<file path="src/rtl/mc_pkg.sv">
// Shared definitions for the multi-cycle 16-bit processor: opcodes, ALU ops,
// bus select codes and instruction field extraction used by datapath and controller.
package mc_pkg;

    localparam int unsigned DataW = 16;
    localparam int unsigned NumRegs = 16;

    typedef enum logic [1:0] {
        OpR   = 2'd0,
        OpBeq = 2'd1,
        OpLd  = 2'd2,
        OpSd  = 2'd3
    } opcode_e;

    localparam logic [1:0] AluAdd = 2'b00;
    localparam logic [1:0] AluSub = 2'b01;
    localparam logic [1:0] AluOr  = 2'b10;
    localparam logic [1:0] AluAnd = 2'b11;

    // Address bus (db_0) sources
    localparam logic [3:0] Db0Pc    = 4'b0000;
    localparam logic [3:0] Db0Rs1   = 4'b0010;
    localparam logic [3:0] Db0Rs2   = 4'b0011;
    localparam logic [3:0] Db0Alu   = 4'b0101;
    localparam logic [3:0] Db0PcMux = 4'b0110;
    localparam logic [3:0] Db0Rd    = 4'b0111;
    localparam logic [3:0] Db0Tr1   = 4'b1011;

    // Data bus (db_1) sources
    localparam logic [3:0] Db1Pc    = 4'b0000;
    localparam logic [3:0] Db1Ipr   = 4'b0001;
    localparam logic [3:0] Db1RfA   = 4'b0010;
    localparam logic [3:0] Db1RfB   = 4'b0011;
    localparam logic [3:0] Db1Off   = 4'b0100;
    localparam logic [3:0] Db1Alu   = 4'b0101;
    localparam logic [3:0] Db1Tr2   = 4'b1010;
    localparam logic [3:0] Db1Tr1   = 4'b1011;
    localparam logic [3:0] Db1DmRd  = 4'b1110;

    typedef struct packed {
        opcode_e     opcode;
        logic [1:0]  aluop;
        logic [3:0]  rd;
        logic [3:0]  rs1;
        logic [3:0]  rs2;
        logic [15:0] offset;
    } instr_fields_t;

    function automatic logic [3:0] field_rd(input logic [15:0] ir);
        return ir[11:8];
    endfunction

    // ld moves rs1 to the low nibble to make room for its offset
    function automatic logic [3:0] field_rs1(input logic [15:0] ir);
        return (opcode_e'(ir[15:14]) == OpLd) ? ir[3:0] : ir[7:4];
    endfunction

    function automatic logic [3:0] field_rs2(input logic [15:0] ir);
        return ir[3:0];
    endfunction

    function automatic logic [15:0] field_offset(input logic [15:0] ir);
        logic [3:0] off;
        off = (opcode_e'(ir[15:14]) == OpLd) ? ir[7:4] : ir[11:8];
        return {{12{off[3]}}, off};
    endfunction

    function automatic instr_fields_t decode_fields(input logic [15:0] ir);
        instr_fields_t f;
        f.opcode = opcode_e'(ir[15:14]);
        f.aluop  = ir[13:12];
        f.rd     = field_rd(ir);
        f.rs1    = field_rs1(ir);
        f.rs2    = field_rs2(ir);
        f.offset = field_offset(ir);
        return f;
    endfunction

endpackage

</file>
<file path="src/rtl/mc_regfile.sv">
// 16x16 register file: combinational read, synchronous write, async active-low clear.
// Build option: MC_DP_R0_ZERO_EN makes R0 read as zero and ignore writes.
module mc_regfile
    import mc_pkg::*;
(
    input  logic             clk,
    input  logic             rst,
    input  logic             i_we,
    input  logic [3:0]       i_waddr,
    input  logic [DataW-1:0] i_wdata,
    input  logic [3:0]       i_raddr,
    output logic [DataW-1:0] o_rdata
);

    logic [DataW-1:0] r_mem [NumRegs];
    logic             w_we;

`ifdef MC_DP_R0_ZERO_EN
    assign w_we    = i_we && (i_waddr != 4'd0);
    assign o_rdata = (i_raddr == 4'd0) ? '0 : r_mem[i_raddr];
`else
    assign w_we    = i_we;
    assign o_rdata = r_mem[i_raddr];
`endif

    // Storage array; read above sees the pre-edge value on a same-cycle write
    always_ff @(posedge clk or negedge rst) begin
        if (!rst) begin
            for (int i = 0; i < NumRegs; i++) begin
                r_mem[i] <= '0;
            end
        end else if (w_we) begin
            r_mem[i_waddr] <= i_wdata;
        end
    end

endmodule

</file>
<file path="src/rtl/mc_datapath.sv">
// Multi-cycle datapath: PC, IPR, IR, TR1, TR2, AR, ALU, two buses and the register file.
// Build option: MC_DP_R0_ZERO_EN (passed through to mc_regfile).
module mc_datapath
    import mc_pkg::*;
(
    input  logic             clk,
    input  logic             rst,
    input  logic             pc_wr_en,
    input  logic             pc_src,
    input  logic             ir_wr_en,
    input  logic             ipr_wr_en,
    input  logic             rf_wr_en,
    input  logic             tr1_wr_en,
    input  logic             tr2_wr_en,
    input  logic             alu_en,
    input  logic             dm_wr_en,
    input  logic [3:0]       db_0_s,
    input  logic [3:0]       db_1_s,
    input  logic [1:0]       alu_op,
    output logic [DataW-1:0] instruction,
    output logic             neg,
    output logic [DataW-1:0] im_addr,
    input  logic [DataW-1:0] im_rdata,
    output logic [DataW-1:0] dm_addr,
    output logic [DataW-1:0] dm_wdata,
    output logic             dm_we,
    input  logic [DataW-1:0] dm_rdata
);

    logic [DataW-1:0] r_pc, r_ipr, r_ir, r_tr1, r_tr2, r_ar;
    logic [DataW-1:0] w_db_0, w_db_1, w_alu, w_pc_mux, w_rf_rdata;

    mc_regfile u_regfile (
        .clk     (clk),
        .rst     (rst),
        .i_we    (rf_wr_en),
        .i_waddr (r_ar[3:0]),
        .i_wdata (w_db_1),
        .i_raddr (r_ar[3:0]),
        .o_rdata (w_rf_rdata)
    );

    // ALU on the temporary registers; carry is dropped
    always_comb begin
        w_alu = '0;
        case (alu_op)
            AluAdd:  w_alu = r_tr1 + r_tr2;
            AluSub:  w_alu = r_tr1 - r_tr2;
            AluOr:   w_alu = r_tr1 | r_tr2;
            default: w_alu = r_tr1 & r_tr2;
        endcase
    end

    // Data bus select; the PC mux is deliberately not a source here to avoid a loop
    always_comb begin
        w_db_1 = '0;
        case (db_1_s)
            Db1Pc:          w_db_1 = r_pc;
            Db1Ipr:         w_db_1 = r_ipr;
            Db1RfA, Db1RfB: w_db_1 = w_rf_rdata;
            Db1Off:         w_db_1 = field_offset(r_ir);
            Db1Alu:         w_db_1 = w_alu;
            Db1Tr2:         w_db_1 = r_tr2;
            Db1Tr1:         w_db_1 = r_tr1;
            Db1DmRd:        w_db_1 = dm_rdata;
            default:        w_db_1 = '0;
        endcase
    end

    assign w_pc_mux = pc_src ? w_db_1 : r_pc + 16'd1;

    // Address bus select
    always_comb begin
        w_db_0 = '0;
        case (db_0_s)
            Db0Pc:    w_db_0 = r_pc;
            Db0Rs1:   w_db_0 = {12'd0, field_rs1(r_ir)};
            Db0Rs2:   w_db_0 = {12'd0, field_rs2(r_ir)};
            Db0Alu:   w_db_0 = w_alu;
            Db0PcMux: w_db_0 = w_pc_mux;
            Db0Rd:    w_db_0 = {12'd0, field_rd(r_ir)};
            Db0Tr1:   w_db_0 = r_tr1;
            default:  w_db_0 = '0;
        endcase
    end

    // Architectural registers; AR follows the address bus every cycle
    always_ff @(posedge clk or negedge rst) begin
        if (!rst) begin
            r_pc  <= '0;
            r_ipr <= '0;
            r_ir  <= '0;
            r_tr1 <= '0;
            r_tr2 <= '0;
            r_ar  <= '0;
        end else begin
            r_ar <= w_db_0;
            if (ipr_wr_en) r_ipr <= im_rdata;
            if (ir_wr_en)  r_ir  <= im_rdata;
            if (tr1_wr_en) r_tr1 <= w_db_1;
            if (tr2_wr_en) r_tr2 <= w_db_1;
            if (pc_wr_en)  r_pc  <= w_pc_mux;
        end
    end

    assign instruction = r_ir;
    assign neg         = alu_en & w_alu[15];
    assign im_addr     = r_pc;
    assign dm_addr     = r_ar;
    assign dm_wdata    = w_db_1;
    // Gate with reset so no memory write can slip out while held in reset
    assign dm_we       = dm_wr_en & rst;

endmodule
</file>
<file path="config.mk">
export PLATFORM = asap7
export DESIGN_NAME = mc_datapath
export DESIGN_NICKNAME = d
export VERILOG_FILES = /design/src/rtl/mc_pkg.sv /design/src/rtl/mc_regfile.sv /design/src/rtl/mc_datapath.sv
export SDC_FILE = /design/constraint.sdc
export NUM_CORES = 1
export LEC_CHECK = 0
export BUFFER_PORTS_ARGS = -buffer_cell BUFx2_ASAP7_75t_R
export CAP_MARGIN = 20
export CORE_UTILIZATION = 35
export CORNER = BC
export DETAILED_ROUTE_END_ITERATION = 8
export GPL_ROUTABILITY_DRIVEN = 0
export HOLD_SLACK_MARGIN = 5.0
export SLEW_MARGIN = 25
export SYNTH_ARGS = -nofsm -noshare
export SYNTH_HDL_FRONTEND = slang
export SYNTH_SLANG_ARGS = --single-unit
</file>
<file path="constraint.sdc">
# times in ps, capacitances in fF
create_clock -name clk -period 450 [get_ports clk]
set_input_delay 67.5 -clock clk [delete_from_list [all_inputs] [get_ports clk]]
set_output_delay 67.5 -clock clk [all_outputs]
set_load 1 [all_outputs]
</file>
==> results of run 1 <==
[cell usage after synthesis, types with 15 or more instances]
cell type	n	area [um^2]
DFFASRHQNx1_ASAP7_75t_R	352	133
AO222x2_ASAP7_75t_R	16	2.80
OAI22x1_ASAP7_75t_R	27	3.94
NOR2x1_ASAP7_75t_R	59	5.16
OA211x2_ASAP7_75t_R	143	16.7
NAND2x1_ASAP7_75t_R	439	38.4
BUFx2_ASAP7_75t_R	190	13.9
OR4x1_ASAP7_75t_R	29	2.96
AO221x1_ASAP7_75t_R	22	3.21
AND3x1_ASAP7_75t_R	43	3.76
INVx1_ASAP7_75t_R	234	10.2
OR2x2_ASAP7_75t_R	20	1.75
XNOR2x2_ASAP7_75t_R	29	4.65
MAJx2_ASAP7_75t_R	17	2.23
AND4x1_ASAP7_75t_R	15	1.53
AND2x2_ASAP7_75t_R	39	3.41
OA21x2_ASAP7_75t_R	330	33.7
AO21x1_ASAP7_75t_R	126	11.0
OR3x1_ASAP7_75t_R	80	7.00
[stage by stage]
step / setup WS (ps) / util / hold slack [ps] / power, mW / cell area, um^2
after global routing: -36.5 / 0.399 / 5.22 / 5.33 / 360
final: -28.4 / 0.399 / 9.09 / 5.17 / 360
after floorplan: -2.06 / - / 46.9 / 3.88 / 334
after detailed placement: -8.41 / 0.382 / 47.7 / 4.20 / 345
after global placement: -8.50 / 0.382 / 48.0 / 4.19 / 345
after CTS: -27.0 / 0.397 / 5.28 / 5.15 / 358
[power groups by stage]
stage / clock network (mW) / registers, mW / logic [mW]
floorplan: 0 / 2.01 / 1.88
global placement: 0 / 2.08 / 2.11
detailed placement: 0 / 2.08 / 2.12
CTS: 0.906 / 2.05 / 2.18
global route: 0.939 / 2.07 / 2.31
finish: 0.898 / 2.05 / 2.22
[registers in the layout, indices dropped and copies added (netlist names)]
| register | cells |
|---|---|
| r_tr1 | 16 |
| instruction | 16 |
| u_regfile.r_mem | 256 |
| r_tr2 | 16 |
| dm_addr | 16 |
| r_ipr | 16 |
| im_addr | 16 |
[metal layers]
metal / wire, um / GRT usage / share of wire / vias up
M1: - / - / - / 8433
M2: 3290 / 0.244 / 0.37 / 14000
M3: 4150 / 0.195 / 0.47 / 1742
M4: 1160 / 0.0312 / 0.13 / 150
M5: 190 / 0.0136 / 0.022 / 2
M6: 2 / 0 / 0.00023 / 0
M7: 0 / 0 / 0 / -
[final cells by class]
class	instances	area [um^2]
tap	278	8.11
inverter	235	10.4
timing repair buffer	290	26.3
clock buffer	26	6.78
clock inverter	10	1.55
multi-input combinational	1531	158
tie	352	15.4
fill	4397	541
sequential	352	133
[kinds of logic after synthesis]
family	after synthesis	share of synthesized area
AO/OA/AOI/OAI	734	0.258
buffers and inverters	449	0.0857
flip-flops	352	0.420
other	1	0.000138
XOR/XNOR	35	0.0178
adder cells (fa/ha/maj)	19	0.00830
AND/OR/NAND/NOR	742	0.210
[critical path, cell delays in order, from the launching register on]
cell	delay [ps]
DFFASRHQNx1_ASAP7_75t_R	48
BUFx3_ASAP7_75t_R	22
BUFx3_ASAP7_75t_R	15
AND4x2_ASAP7_75t_R	31
AOI221x1_ASAP7_75t_R	26
BUFx3_ASAP7_75t_R	23
OR3x4_ASAP7_75t_R	32
AND5x2_ASAP7_75t_R	24
AO211x2_ASAP7_75t_R	22
NAND2x2_ASAP7_75t_R	12
XNOR2x2_ASAP7_75t_R	27
AO221x1_ASAP7_75t_R	23
BUFx6f_ASAP7_75t_R	15
BUFx6f_ASAP7_75t_R	13
[timing repair]
item / CTS / global route
hold buffers: 17 / 0
pin swaps: 31 / 20
endpoints found under the hold margin: 34 / 0
setup endpoints to repair: 16 / 15
resized for setup: 35 / 10
cloned: 1 / 0
setup buffers: 27 / 13
[final timing paths]
check                      slack, ps                    to                  from  cells after the start
setup / recovery                 -28          dm_wdata[11]              r_tr2[0]                     13
hold / removal                     9             r_ipr[15]          im_rdata[15]                      2
setup reg to reg                  27           im_addr[11]              r_tr2[0]                     16
hold reg to reg                   48  u_regfile.r_mem[147]  u_regfile.r_mem[147]                      2
max in group asynchronous        308   u_regfile.r_mem[60]                   rst                      5
min in group asynchronous         26             r_tr1[11]                   rst                      3
==> implementation parameters, run 1 <==
Parameter                              Value

Cells and area
  Non-filler instance count after layout ... approximately 3100
  Most common cell after layout, fill and taps aside ... NAND2x1_ASAP7_75t_R
  Total Nets Final ... 2837
  Area added between synthesis and finish ... 13.2%
  Diode insertion count for antenna repair ... 0
  Commonest non-fill, non-tap cells in the layout ... NAND2x1_ASAP7_75t_R (437), DFFASRHQNx1_ASAP7_75t_R (352), TIEHIx1_ASAP7_75t_R (352)
  Share of layout cells above drive strength 1 ... 0.351

Pwr
  Maximum vdd drop ... 4.67 mV
  Fraction of power spent switching nets ... 0.345
  Pwr per Cell Area ... 14400 mW/mm^2
  Reported leakage power ... around 190 nW
  Pint ... 3.39 mW
  Power dissipated by switching net loads ... roughly 1.8 mW
  Clock share of power ... 0.174
  Comb power frac ... 0.429
  Part of the power in registers ... 0.397

CTS
  CTS clock-pin slew for the worst setup and hold paths ... 15 ps
  Number of clock buffers inserted by TritonCTS ... 20
  Buffer levels on the longest clock path ... 3
  TritonCTS clock tree ... built
  Count of H-tree levels built during CTS ... 1
  Clock sink count ... 352
  Clock tree root buffer cell ... BUFx8_ASAP7_75t_R
  Clock insertion delay at the later pin of the skew report ... between 70 and 80 ps

Flow run
  Max capacitance violation total ... 0

Drt
  Post-DR wirelength/cell ... 2.86 um
  First-pass iteration count of the detailed router ... 4
  Routed wire length ... 8790 um
  Routed vias/inst ... 7.93
  First DRT Iteration DRCs ... 674
  Remaining routing DRC violations ... 0
  Overall via count from detail_route ... 24400
  Remaining antenna violation count ... 0

Setup path
  Required time at the endpoint of the critical path ... around 380 ps
  Sort of element at the end of the critical path ... primary output
  Worst setup SP type ... flip-flop
  Worst setup path category ... reg2out
  Arrival time at the worst endpoint ... 411 ps
  Maximum net fanout on the critical path ... 6

Timing
  F_max ... roughly 2100 MHz
  Period utilization ... 1.06
  Final worst setup slack ... -28.4 ps
  Worst Skew ... approximately 11 ps
  Unrepaired setup endpoints after global routing ... yes
  Number of pins exceeding their max-slew limit in the final report ... 0
  Final Critical Period ... 478 ps
  Setup TNS after final layout ... -232 ps
  Hold Violations, Final ... 0
  Final Setup Violations ... 11
  Slew margin rel. ... 0.329
  Slew at the pin with the worst max-slew slack ... between 200 and 250 ps

Synthesis
  Gate count of the mapped netlist ... between 2000 and 2500
  Number of unique standard cell types used by synthesis ... 56
  Yosys warning count ... 1
  #FFs+latches synth ... around 350
  Dominant register cell in the synthesized netlist ... DFFASRHQNx1_ASAP7_75t_R
  Cell area after technology mapping ... 318 um^2
  Share of flip-flops with an asynchronous set or reset after synthesis ... 1.00
  Syn_area_per_cell ... roughly 0.14 um^2
  Share of synthesized area occupied by flip-flops and latches ... 0.420

GRT
  Number of global-route vias before repair ... 21000
  Sum of overflow across all layers after global routing ... 0
  Aggregate global-route resource usage ... 0.0988
  First-pass GRT wire length ... 12800 um
  Largest net degree at the start of global routing ... 135

Die
  Height of the die ... 32.1 um
  Site Rows ... 111
  Floorplan core area ... 901 um^2
  IO Count ... 119
  Full die area ... between 0.001 and 0.0015 mm^2
  Die extent in x ... 32.1 um
  Starting density of the core ... 0.353

Status
  Failing checks ... negative setup slack
  Outcome ... complete, but fails checks

Placement
  Detailed placement HPWL ... 6060 um
  Instance count after placement with tap cells included ... 2978
  Port buffer count ... 118

Hold path
  Hold Crit Class ... in2reg
No activity file was read; power rests on OpenSTA's default activity.
==> run 2, diff against run 1 <==
Settings changed: RECOVER_POWER set to 25.
==> run 2 against run 1 <==
Effect of this change: the flow still finishes with violations (negative setup slack); clock skew increased by 0.26 ps; worst setup slack improved by 0.62 ps; core utilization decreased by 0.058 points; non-clock buffer count unchanged; flip-flop and latch count stayed put; sequential share of layout area increased by 0.054 points; global-route usage unchanged; design area down 0.15%; fmax increased by 0.13%; hold slack worse by 0.20 ps; critical endpoint unchanged; largest power group unchanged.
==> implementation parameters, run 2 (same netlist as run 1, synthesis figures left out) <==
Parameter                              Value

Cells and area
  Register name with the most flops ... u_regfile.r_mem
  Area of combinational cells with multiple inputs ... around 160 um^2
  Diode insertion count for antenna repair ... 0
  Non-filler instance count after layout ... 3074
  Fraction of the core area covered by cells at the end of the flow ... 0.399
  Commonest non-fill, non-tap cells in the layout ... NAND2x1_ASAP7_75t_R (437), DFFASRHQNx1_ASAP7_75t_R (352), TIEHIx1_ASAP7_75t_R (352)
  Largest register FFs ... 256
  Share of layout cells above drive strength 1 ... 0.351
  Sequential cell area ... 133 um^2
  Total Nets Final ... 2837
  Area added between synthesis and finish ... 13.1%
  Most common cell after layout, fill and taps aside ... NAND2x1_ASAP7_75t_R
  Number of fill cells ... 4407

Setup path
  Sort of element at the end of the critical path ... primary output
  Worst setup SP type ... flip-flop
  Total buffers and inverters traversed by the critical path ... 5
  Maximum net fanout on the critical path ... 6
  CP top delay family ... simple AND/OR/NAND/NOR gates
  Arrival time at the worst endpoint ... 410 ps
  Cell occurring most often along the worst timing path ... BUFx3_ASAP7_75t_R
  CP max-delay cell ... DFFASRHQNx1_ASAP7_75t_R
  Cells along the critical path ... BUFx3, BUFx3, AND4x2, AOI221x1, BUFx3, OR3x4, AND5x2, AO211x2, NAND2x2, XNOR2x2, AO221x1, BUFx6f, BUFx6f
  Delay of the slowest cell on the worst path ... 48 ps
  Required time at the endpoint of the critical path ... 383 ps
  Worst setup path category ... reg2out

Timing
  Setup TNS after final layout ... -230 ps
  Worst Skew ... 11.0 ps
  F_max ... ~2100 MHz
  Slew margin rel. ... 0.316
  Slew at the pin with the worst max-slew slack ... 219 ps
  Min Hold Slack ... slightly below 9 ps
  Final Setup Violations ... 11
  Unrepaired setup endpoints after global routing ... yes
  Number of pins exceeding their max-slew limit in the final report ... 0
  Final worst setup slack ... -27.8 ps
  Hold Violations, Final ... 0
  Final Critical Period ... 478 ps
  Period utilization ... 1.06

Die
  Starting density of the core ... 0.353
  Height of the die ... 32.1 um
  Die extent in x ... 32.1 um
  Site Rows ... roughly 110
  Full die area ... approximately 0.0010 mm^2
  IO Count ... 119
  Floorplan core area ... 901 um^2

GRT
  Number of global-route vias before repair ... 21000
  Sum of overflow across all layers after global routing ... 0
  Largest net degree at the start of global routing ... 135
  Aggregate global-route resource usage ... 0.0988
  First-pass GRT wire length ... 12800 um

CTS
  Count of H-tree levels built during CTS ... 1
  Clock tree root buffer cell ... BUFx8_ASAP7_75t_R
  Buffer levels on the longest clock path ... 3
  TritonCTS clock tree ... built
  CTS clock-pin slew for the worst setup and hold paths ... 15 ps
  Clock insertion delay at the later pin of the skew report ... between 70 and 80 ps
  Clock sink count ... between 300 and 400
  Number of clock buffers inserted by TritonCTS ... 20

Pwr
  Maximum vdd drop ... ~4.7 mV
  Reported leakage power ... between 150 and 200 nW
  Pwr per Cell Area ... roughly 14000 mW/mm^2

Placement
  Port buffer count ... 118
  Instance count after placement with tap cells included ... ~3000
  Detailed placement HPWL ... 6060 um

Drt
  First DRT Iteration DRCs ... 675
  Routed wire length ... 8780 um
  Remaining routing DRC violations ... 0
  Overall via count from detail_route ... 24300
  First-pass iteration count of the detailed router ... 4
  Post-DR wirelength/cell ... 2.86 um
  Remaining antenna violation count ... 0
  Routed vias/inst ... between 7 and 8

Status
  Outcome ... complete, but fails checks
  Failing checks ... negative setup slack

Hold path
  Hold Crit Class ... in2reg

Flow run
  Max capacitance violation total ... 0
run 2: cell types whose count changed in the layout (fill, tap and decap cells not counted):
| cell | change |
|---|---|
| BUFx2_ASAP7_75t_R | +6 |
| BUFx3_ASAP7_75t_R | -2 |
| BUFx6f_ASAP7_75t_R | -2 |
| BUFx16f_ASAP7_75t_R | -1 |
| BUFx8_ASAP7_75t_R | -1 |
run 2: area by class of cell:
type	instances	area share
clock inverter	10	0.00430
sequential	352	0.371
inverter	235	0.0290
tie	352	0.0428
clock buffer	26	0.0189
timing repair buffer	290	0.0716
multi-input combinational	1531	0.440
tap	278	0.0225
run 2: where the power goes:
group          total (mW)  switching, mW  leakage [nW]  internal, mW
combinational        2.22          0.965           143          1.25
sequential           2.05          0.362          42.8          1.69
clock               0.897          0.455          7.58         0.442
total                5.17           1.78           194          3.39
run 2: repair_timing:
item                       in CTS  in global routing
hold endpoints to repair       34                  0
cloned                          1                  0
setup buffers                  27                 13
hold buffers                   17                  0
gates resized for setup        35                 10
setup endpoints to repair      16                 15
pin swaps                      31                 20
run 2: metal layers:
metal / global-route usage / routed length, um / vias to the layer above / part of all wire
M2: 0.244 / 3280 / 14000 / 0.37
M7: 0 / 0 / - / 0
M6: 0 / 0 / 0 / 0
M5: 0.0136 / 192 / 0 / 0.022
M3: 0.195 / 4150 / 1736 / 0.47
M1: - / - / 8433 / -
M4: 0.0312 / 1160 / 136 / 0.13
run 2: metrics by stage:
stage	cell area [um^2]	setup slack [ps]	total power [mW]
5_1_grt	359	-36.5	5.33
4_1_cts	358	-27.0	5.15
2_1_floorplan	334	-2.06	3.88
3_3_place_gp	345	-8.50	4.19
3_5_place_dp	345	-8.41	4.20
6_report	359	-27.8	5.17
run 2: worst paths after layout:
check                                          start                   end  slack, ps  cells past startpoint
worst max-delay path                        r_tr2[0]          dm_wdata[11]        -28                     13
worst min-delay path                    im_rdata[15]             r_ipr[15]          9                      2
worst max register to register              r_tr2[0]           im_addr[11]         27                     16
worst min register to register  u_regfile.r_mem[147]  u_regfile.r_mem[147]         48                      2
max in group asynchronous                        rst  u_regfile.r_mem[143]        215                      5
min in group asynchronous                        rst              r_tr1[7]         30                      3
run 2: worst register-to-register path: stages, from the launching register on:
cell                     delay (ps)
DFFASRHQNx1_ASAP7_75t_R          48
BUFx3_ASAP7_75t_R                23
BUFx3_ASAP7_75t_R                16
AND4x2_ASAP7_75t_R               32
AOI221x1_ASAP7_75t_R             26
BUFx3_ASAP7_75t_R                23
OR3x4_ASAP7_75t_R                32
AND5x2_ASAP7_75t_R               24
AO211x2_ASAP7_75t_R              22
NAND2x2_ASAP7_75t_R              13
XNOR2x2_ASAP7_75t_R              23
AO221x1_ASAP7_75t_R              21
BUFx6f_ASAP7_75t_R               15
BUFx3_ASAP7_75t_R                16
BUFx3_ASAP7_75t_R                19
BUFx3_ASAP7_75t_R                24
OA222x2_ASAP7_75t_R              32
==> run 3, diff against run 2 <==
Settings changed: ABC_AREA set to 1.
==> run 3 against run 2 <==
Effect of this change: the flow still finishes with violations (negative setup slack); cell count is essentially flat; via count shrank 5.3%; count of clock-buffer cells in the layout grew 1; critical endpoint unchanged.
==> implementation parameters, run 3 <==
Parameter                              Value

Drt
  Routed wire length ... 8610 um
  Remaining antenna violation count ... 0
  Remaining routing DRC violations ... 0
  Overall via count from detail_route ... ~23000
  Post-DR wirelength/cell ... 2.80 um
  First-pass iteration count of the detailed router ... 4
  First DRT Iteration DRCs ... around 640
  Routed vias/inst ... roughly 7.5

Cells and area
  Share of layout cells above drive strength 1 ... 0.176
  Non-filler instance count after layout ... between 3000 and 4000
  Area added between synthesis and finish ... 13.8%
  Most common cell after layout, fill and taps aside ... INVx1_ASAP7_75t_R
  Number of fill cells ... 4243
  Fraction of the core area covered by cells at the end of the flow ... 0.400
  Commonest non-fill, non-tap cells in the layout ... INVx1_ASAP7_75t_R (393), NOR2x1_ASAP7_75t_R (387), AO21x1_ASAP7_75t_R (369)
  Largest register FFs ... 256
  Diode insertion count for antenna repair ... 0
  Register name with the most flops ... u_regfile.r_mem
  Total Nets Final ... 2844
  Post-route design area ... 347 um^2

Placement
  Total cell area at the placement stage ... 331 um^2
  Port buffer count ... 118
  Placement Setup Slack ... 17.0 ps
  Detailed placement HPWL ... 5990 um
  Instance count after placement with tap cells included ... 2960

Synthesis
  Area share of fa/ha/maj cells after synthesis ... 0.00306
  Gate count of the mapped netlist ... 2316
  Yosys warning count ... 1
  Dominant combinational cell family by area after synthesis ... compound AO/OA/AOI/OAI gates
  Share of Yosys cell area claimed by the top area cell type ... 0.437
  Share of synthesized area occupied by flip-flops and latches ... 0.437
  Xor and xnor fraction of the mapped netlist area ... 0.0132
  #FFs+latches synth ... 352
  Post-synthesis cell type with the largest combined area ... DFFASRHQNx1_ASAP7_75t_R
  Syn_area_per_cell ... 0.132 um^2
  Most used standard cell by instance count after synthesis ... INVx1_ASAP7_75t_R
  Compound-gate portion of the synthesized area ... 0.269
  Fraction of the mapped netlist area in simple logic gates ... 0.176
  Cell area after technology mapping ... 305 um^2
  Number of unique standard cell types used by synthesis ... 41
  Area contributors post-synth ... DFFASRHQNx1_ASAP7_75t_R (44%), NOR2x1_ASAP7_75t_R (11%), AO21x1_ASAP7_75t_R (11%)
  Dominant register cell in the synthesized netlist ... DFFASRHQNx1_ASAP7_75t_R
  Share of flip-flops with an asynchronous set or reset after synthesis ... 1.00
  Top post-synthesis cells by count ... INVx1_ASAP7_75t_R (401), NOR2x1_ASAP7_75t_R (392), AO21x1_ASAP7_75t_R (374)

GRT
  Largest net degree at the start of global routing ... 104
  Aggregate global-route resource usage ... 0.100
  Number of global-route vias before repair ... 20100
  Sum of overflow across all layers after global routing ... 0
  First-pass GRT wire length ... 12400 um

Setup path
  Worst setup path category ... reg2out
  Delay of the slowest cell on the worst path ... 53 ps
  R2r setup slk ... between 50 and 60 ps
  CP max-delay cell ... DFFASRHQNx1_ASAP7_75t_R
  Arrival time at the worst endpoint ... between 400 and 500 ps
  Worst r2r dst ... dm_addr[8]
  Required time at the endpoint of the critical path ... 383 ps
  Sort of element at the end of the critical path ... primary output
  Maximum net fanout on the critical path ... 6
  Cells along the critical path ... BUFx3, NAND2x2, NOR2x2, NAND2x2, NAND2x1, XOR2x2, XOR2x2, NAND2x2, INVx2, NAND2x1, OAI21x1, XOR2x2, AOI21x1, INVx2, AO21x2, BUFx3
  Worst-case reg-to-reg path depth ... 21
  R2r startpoint ... r_tr2[0]
  Worst setup SP type ... flip-flop

Hold path
  Number of cells traversed by the worst hold path ... 2
  Hold Crit Start ... im_rdata[4]
  Worst-case hold path end point ... instruction[4]
  Hold Crit Class ... in2reg

Timing
  Unrepaired setup endpoints after global routing ... yes
  Final worst setup slack ... -17.8 ps
  Hold Violations, Final ... 0
  Slew at the pin with the worst max-slew slack ... 299 ps
  Worst Skew ... 10.4 ps
  F_max ... 2140 MHz
  Setup TNS after final layout ... -108 ps
  Final Critical Period ... 468 ps
  Min Hold Slack ... 10.2 ps
  Slew margin rel. ... 0.0655
  Number of pins exceeding their max-slew limit in the final report ... 0
  Final Setup Violations ... 10
  Period utilization ... 1.04

Die
  Floorplan core area ... roughly 870 um^2
  Height of the die ... 31.5 um
  Die extent in x ... around 32 um
  Starting density of the core ... 0.352
  Site Rows ... 109
  Full die area ... approximately 990 um^2
  IO Count ... 119

CTS
  Clock sink count ... 352
  Count of H-tree levels built during CTS ... 1
  TritonCTS clock tree ... built
  Number of clock buffers inserted by TritonCTS ... 21
  Clock tree root buffer cell ... BUFx8_ASAP7_75t_R
  Buffer levels on the longest clock path ... 3
  CTS clock-pin slew for the worst setup and hold paths ... 15 ps
  Clock insertion delay at the later pin of the skew report ... 75 ps

Pwr
  Overall power consumption ... 4.91 mW
  Reported leakage power ... 174 nW
  Maximum vdd drop ... 4.24 mV
  Pwr per Cell Area ... about 14000 mW/mm^2

Status
  Outcome ... complete, but fails checks
  Failing checks ... negative setup slack

Flow run
  Max capacitance violation total ... 0
-- run 3: cell types whose count changed in the layout (fill, tap and decap cells not counted), sizes merged, moves of 120 or more --
cell   change
OA21     -265
AO21     +248
NAND2    -361
INV      +177
AO22     +120
NOR2     +340
OA211    -129
-- run 3: worst max-delay path: cells and delay by family, from the launching register on --
kind | cells | cell delay, ps
and+or+nand+nor | 6 | 80
buffers and inverters | 4 | 53
xor gates and xnor gates | 3 | 87
AOI/OAI and AO/OA | 3 | 44
DFF | 1 | 53
-- run 3: timing repair --
| item | CTS | global route |
|---|---|---|
| setup endpoints to repair | 12 | 12 |
| gates resized for setup | 23 | 16 |
| setup buffers | 40 | 19 |
| hold buffers | 15 | 1 |
| endpoints found under the hold margin | 27 | 2 |
| gates cloned | 0 | 2 |
| pin swaps | 34 | 30 |
-- run 3: kinds of logic after synthesis --
family | count (synthesis)
AO/OA/AOI/OAI | 772
XOR/XNOR | 25
adder cells (fa/ha/maj) | 6
buffers and inverters | 573
flip-flops | 352
other | 1
AND/OR/NAND/NOR | 587
-- run 3: how the worst max path moves through the flow --
stage,from,to,slack (ps),depth (start not counted)
2_1_floorplan,alu_op[1],dm_wdata[11],44,17
3_3_place_gp,alu_op[1],neg,16,19
3_5_place_dp,alu_op[1],neg,17,19
4_1_cts,r_tr2[0],dm_wdata[11],-15,17
5_1_grt,r_tr2[0],dm_wdata[11],-32,16
6_report,r_tr2[0],dm_wdata[11],-18,16
-- run 3: cell type report --
class,count,area [um^2],share of cell area
clock buffer,27,7.10,0.0205
multi-input combinational,1390,141,0.407
tie,352,15.4,0.0443
sequential,352,133,0.384
tap,273,7.96,0.0229
inverter,411,18.3,0.0526
timing repair buffer,261,22.3,0.0642
clock inverter,11,1.53,0.00441
-- run 3: power breakdown --
part	switching (mW)	internal (mW)	leakage (nW)
clock	0.456	0.460	7.91
combinational	1.06	1.00	124
sequential	0.306	1.62	41.7
total	1.82	3.08	174
-- run 3: routing by layer --
layer	track usage	up-vias	part of all wire	wire (um)
M7	0	-	0	0
M6	0	0	0	0
M5	0.0200	2	0.027	234
M4	0.0312	168	0.13	1130
M3	0.197	1708	0.47	4030
M2	0.244	13000	0.37	3210
M1	-	8128	-	-
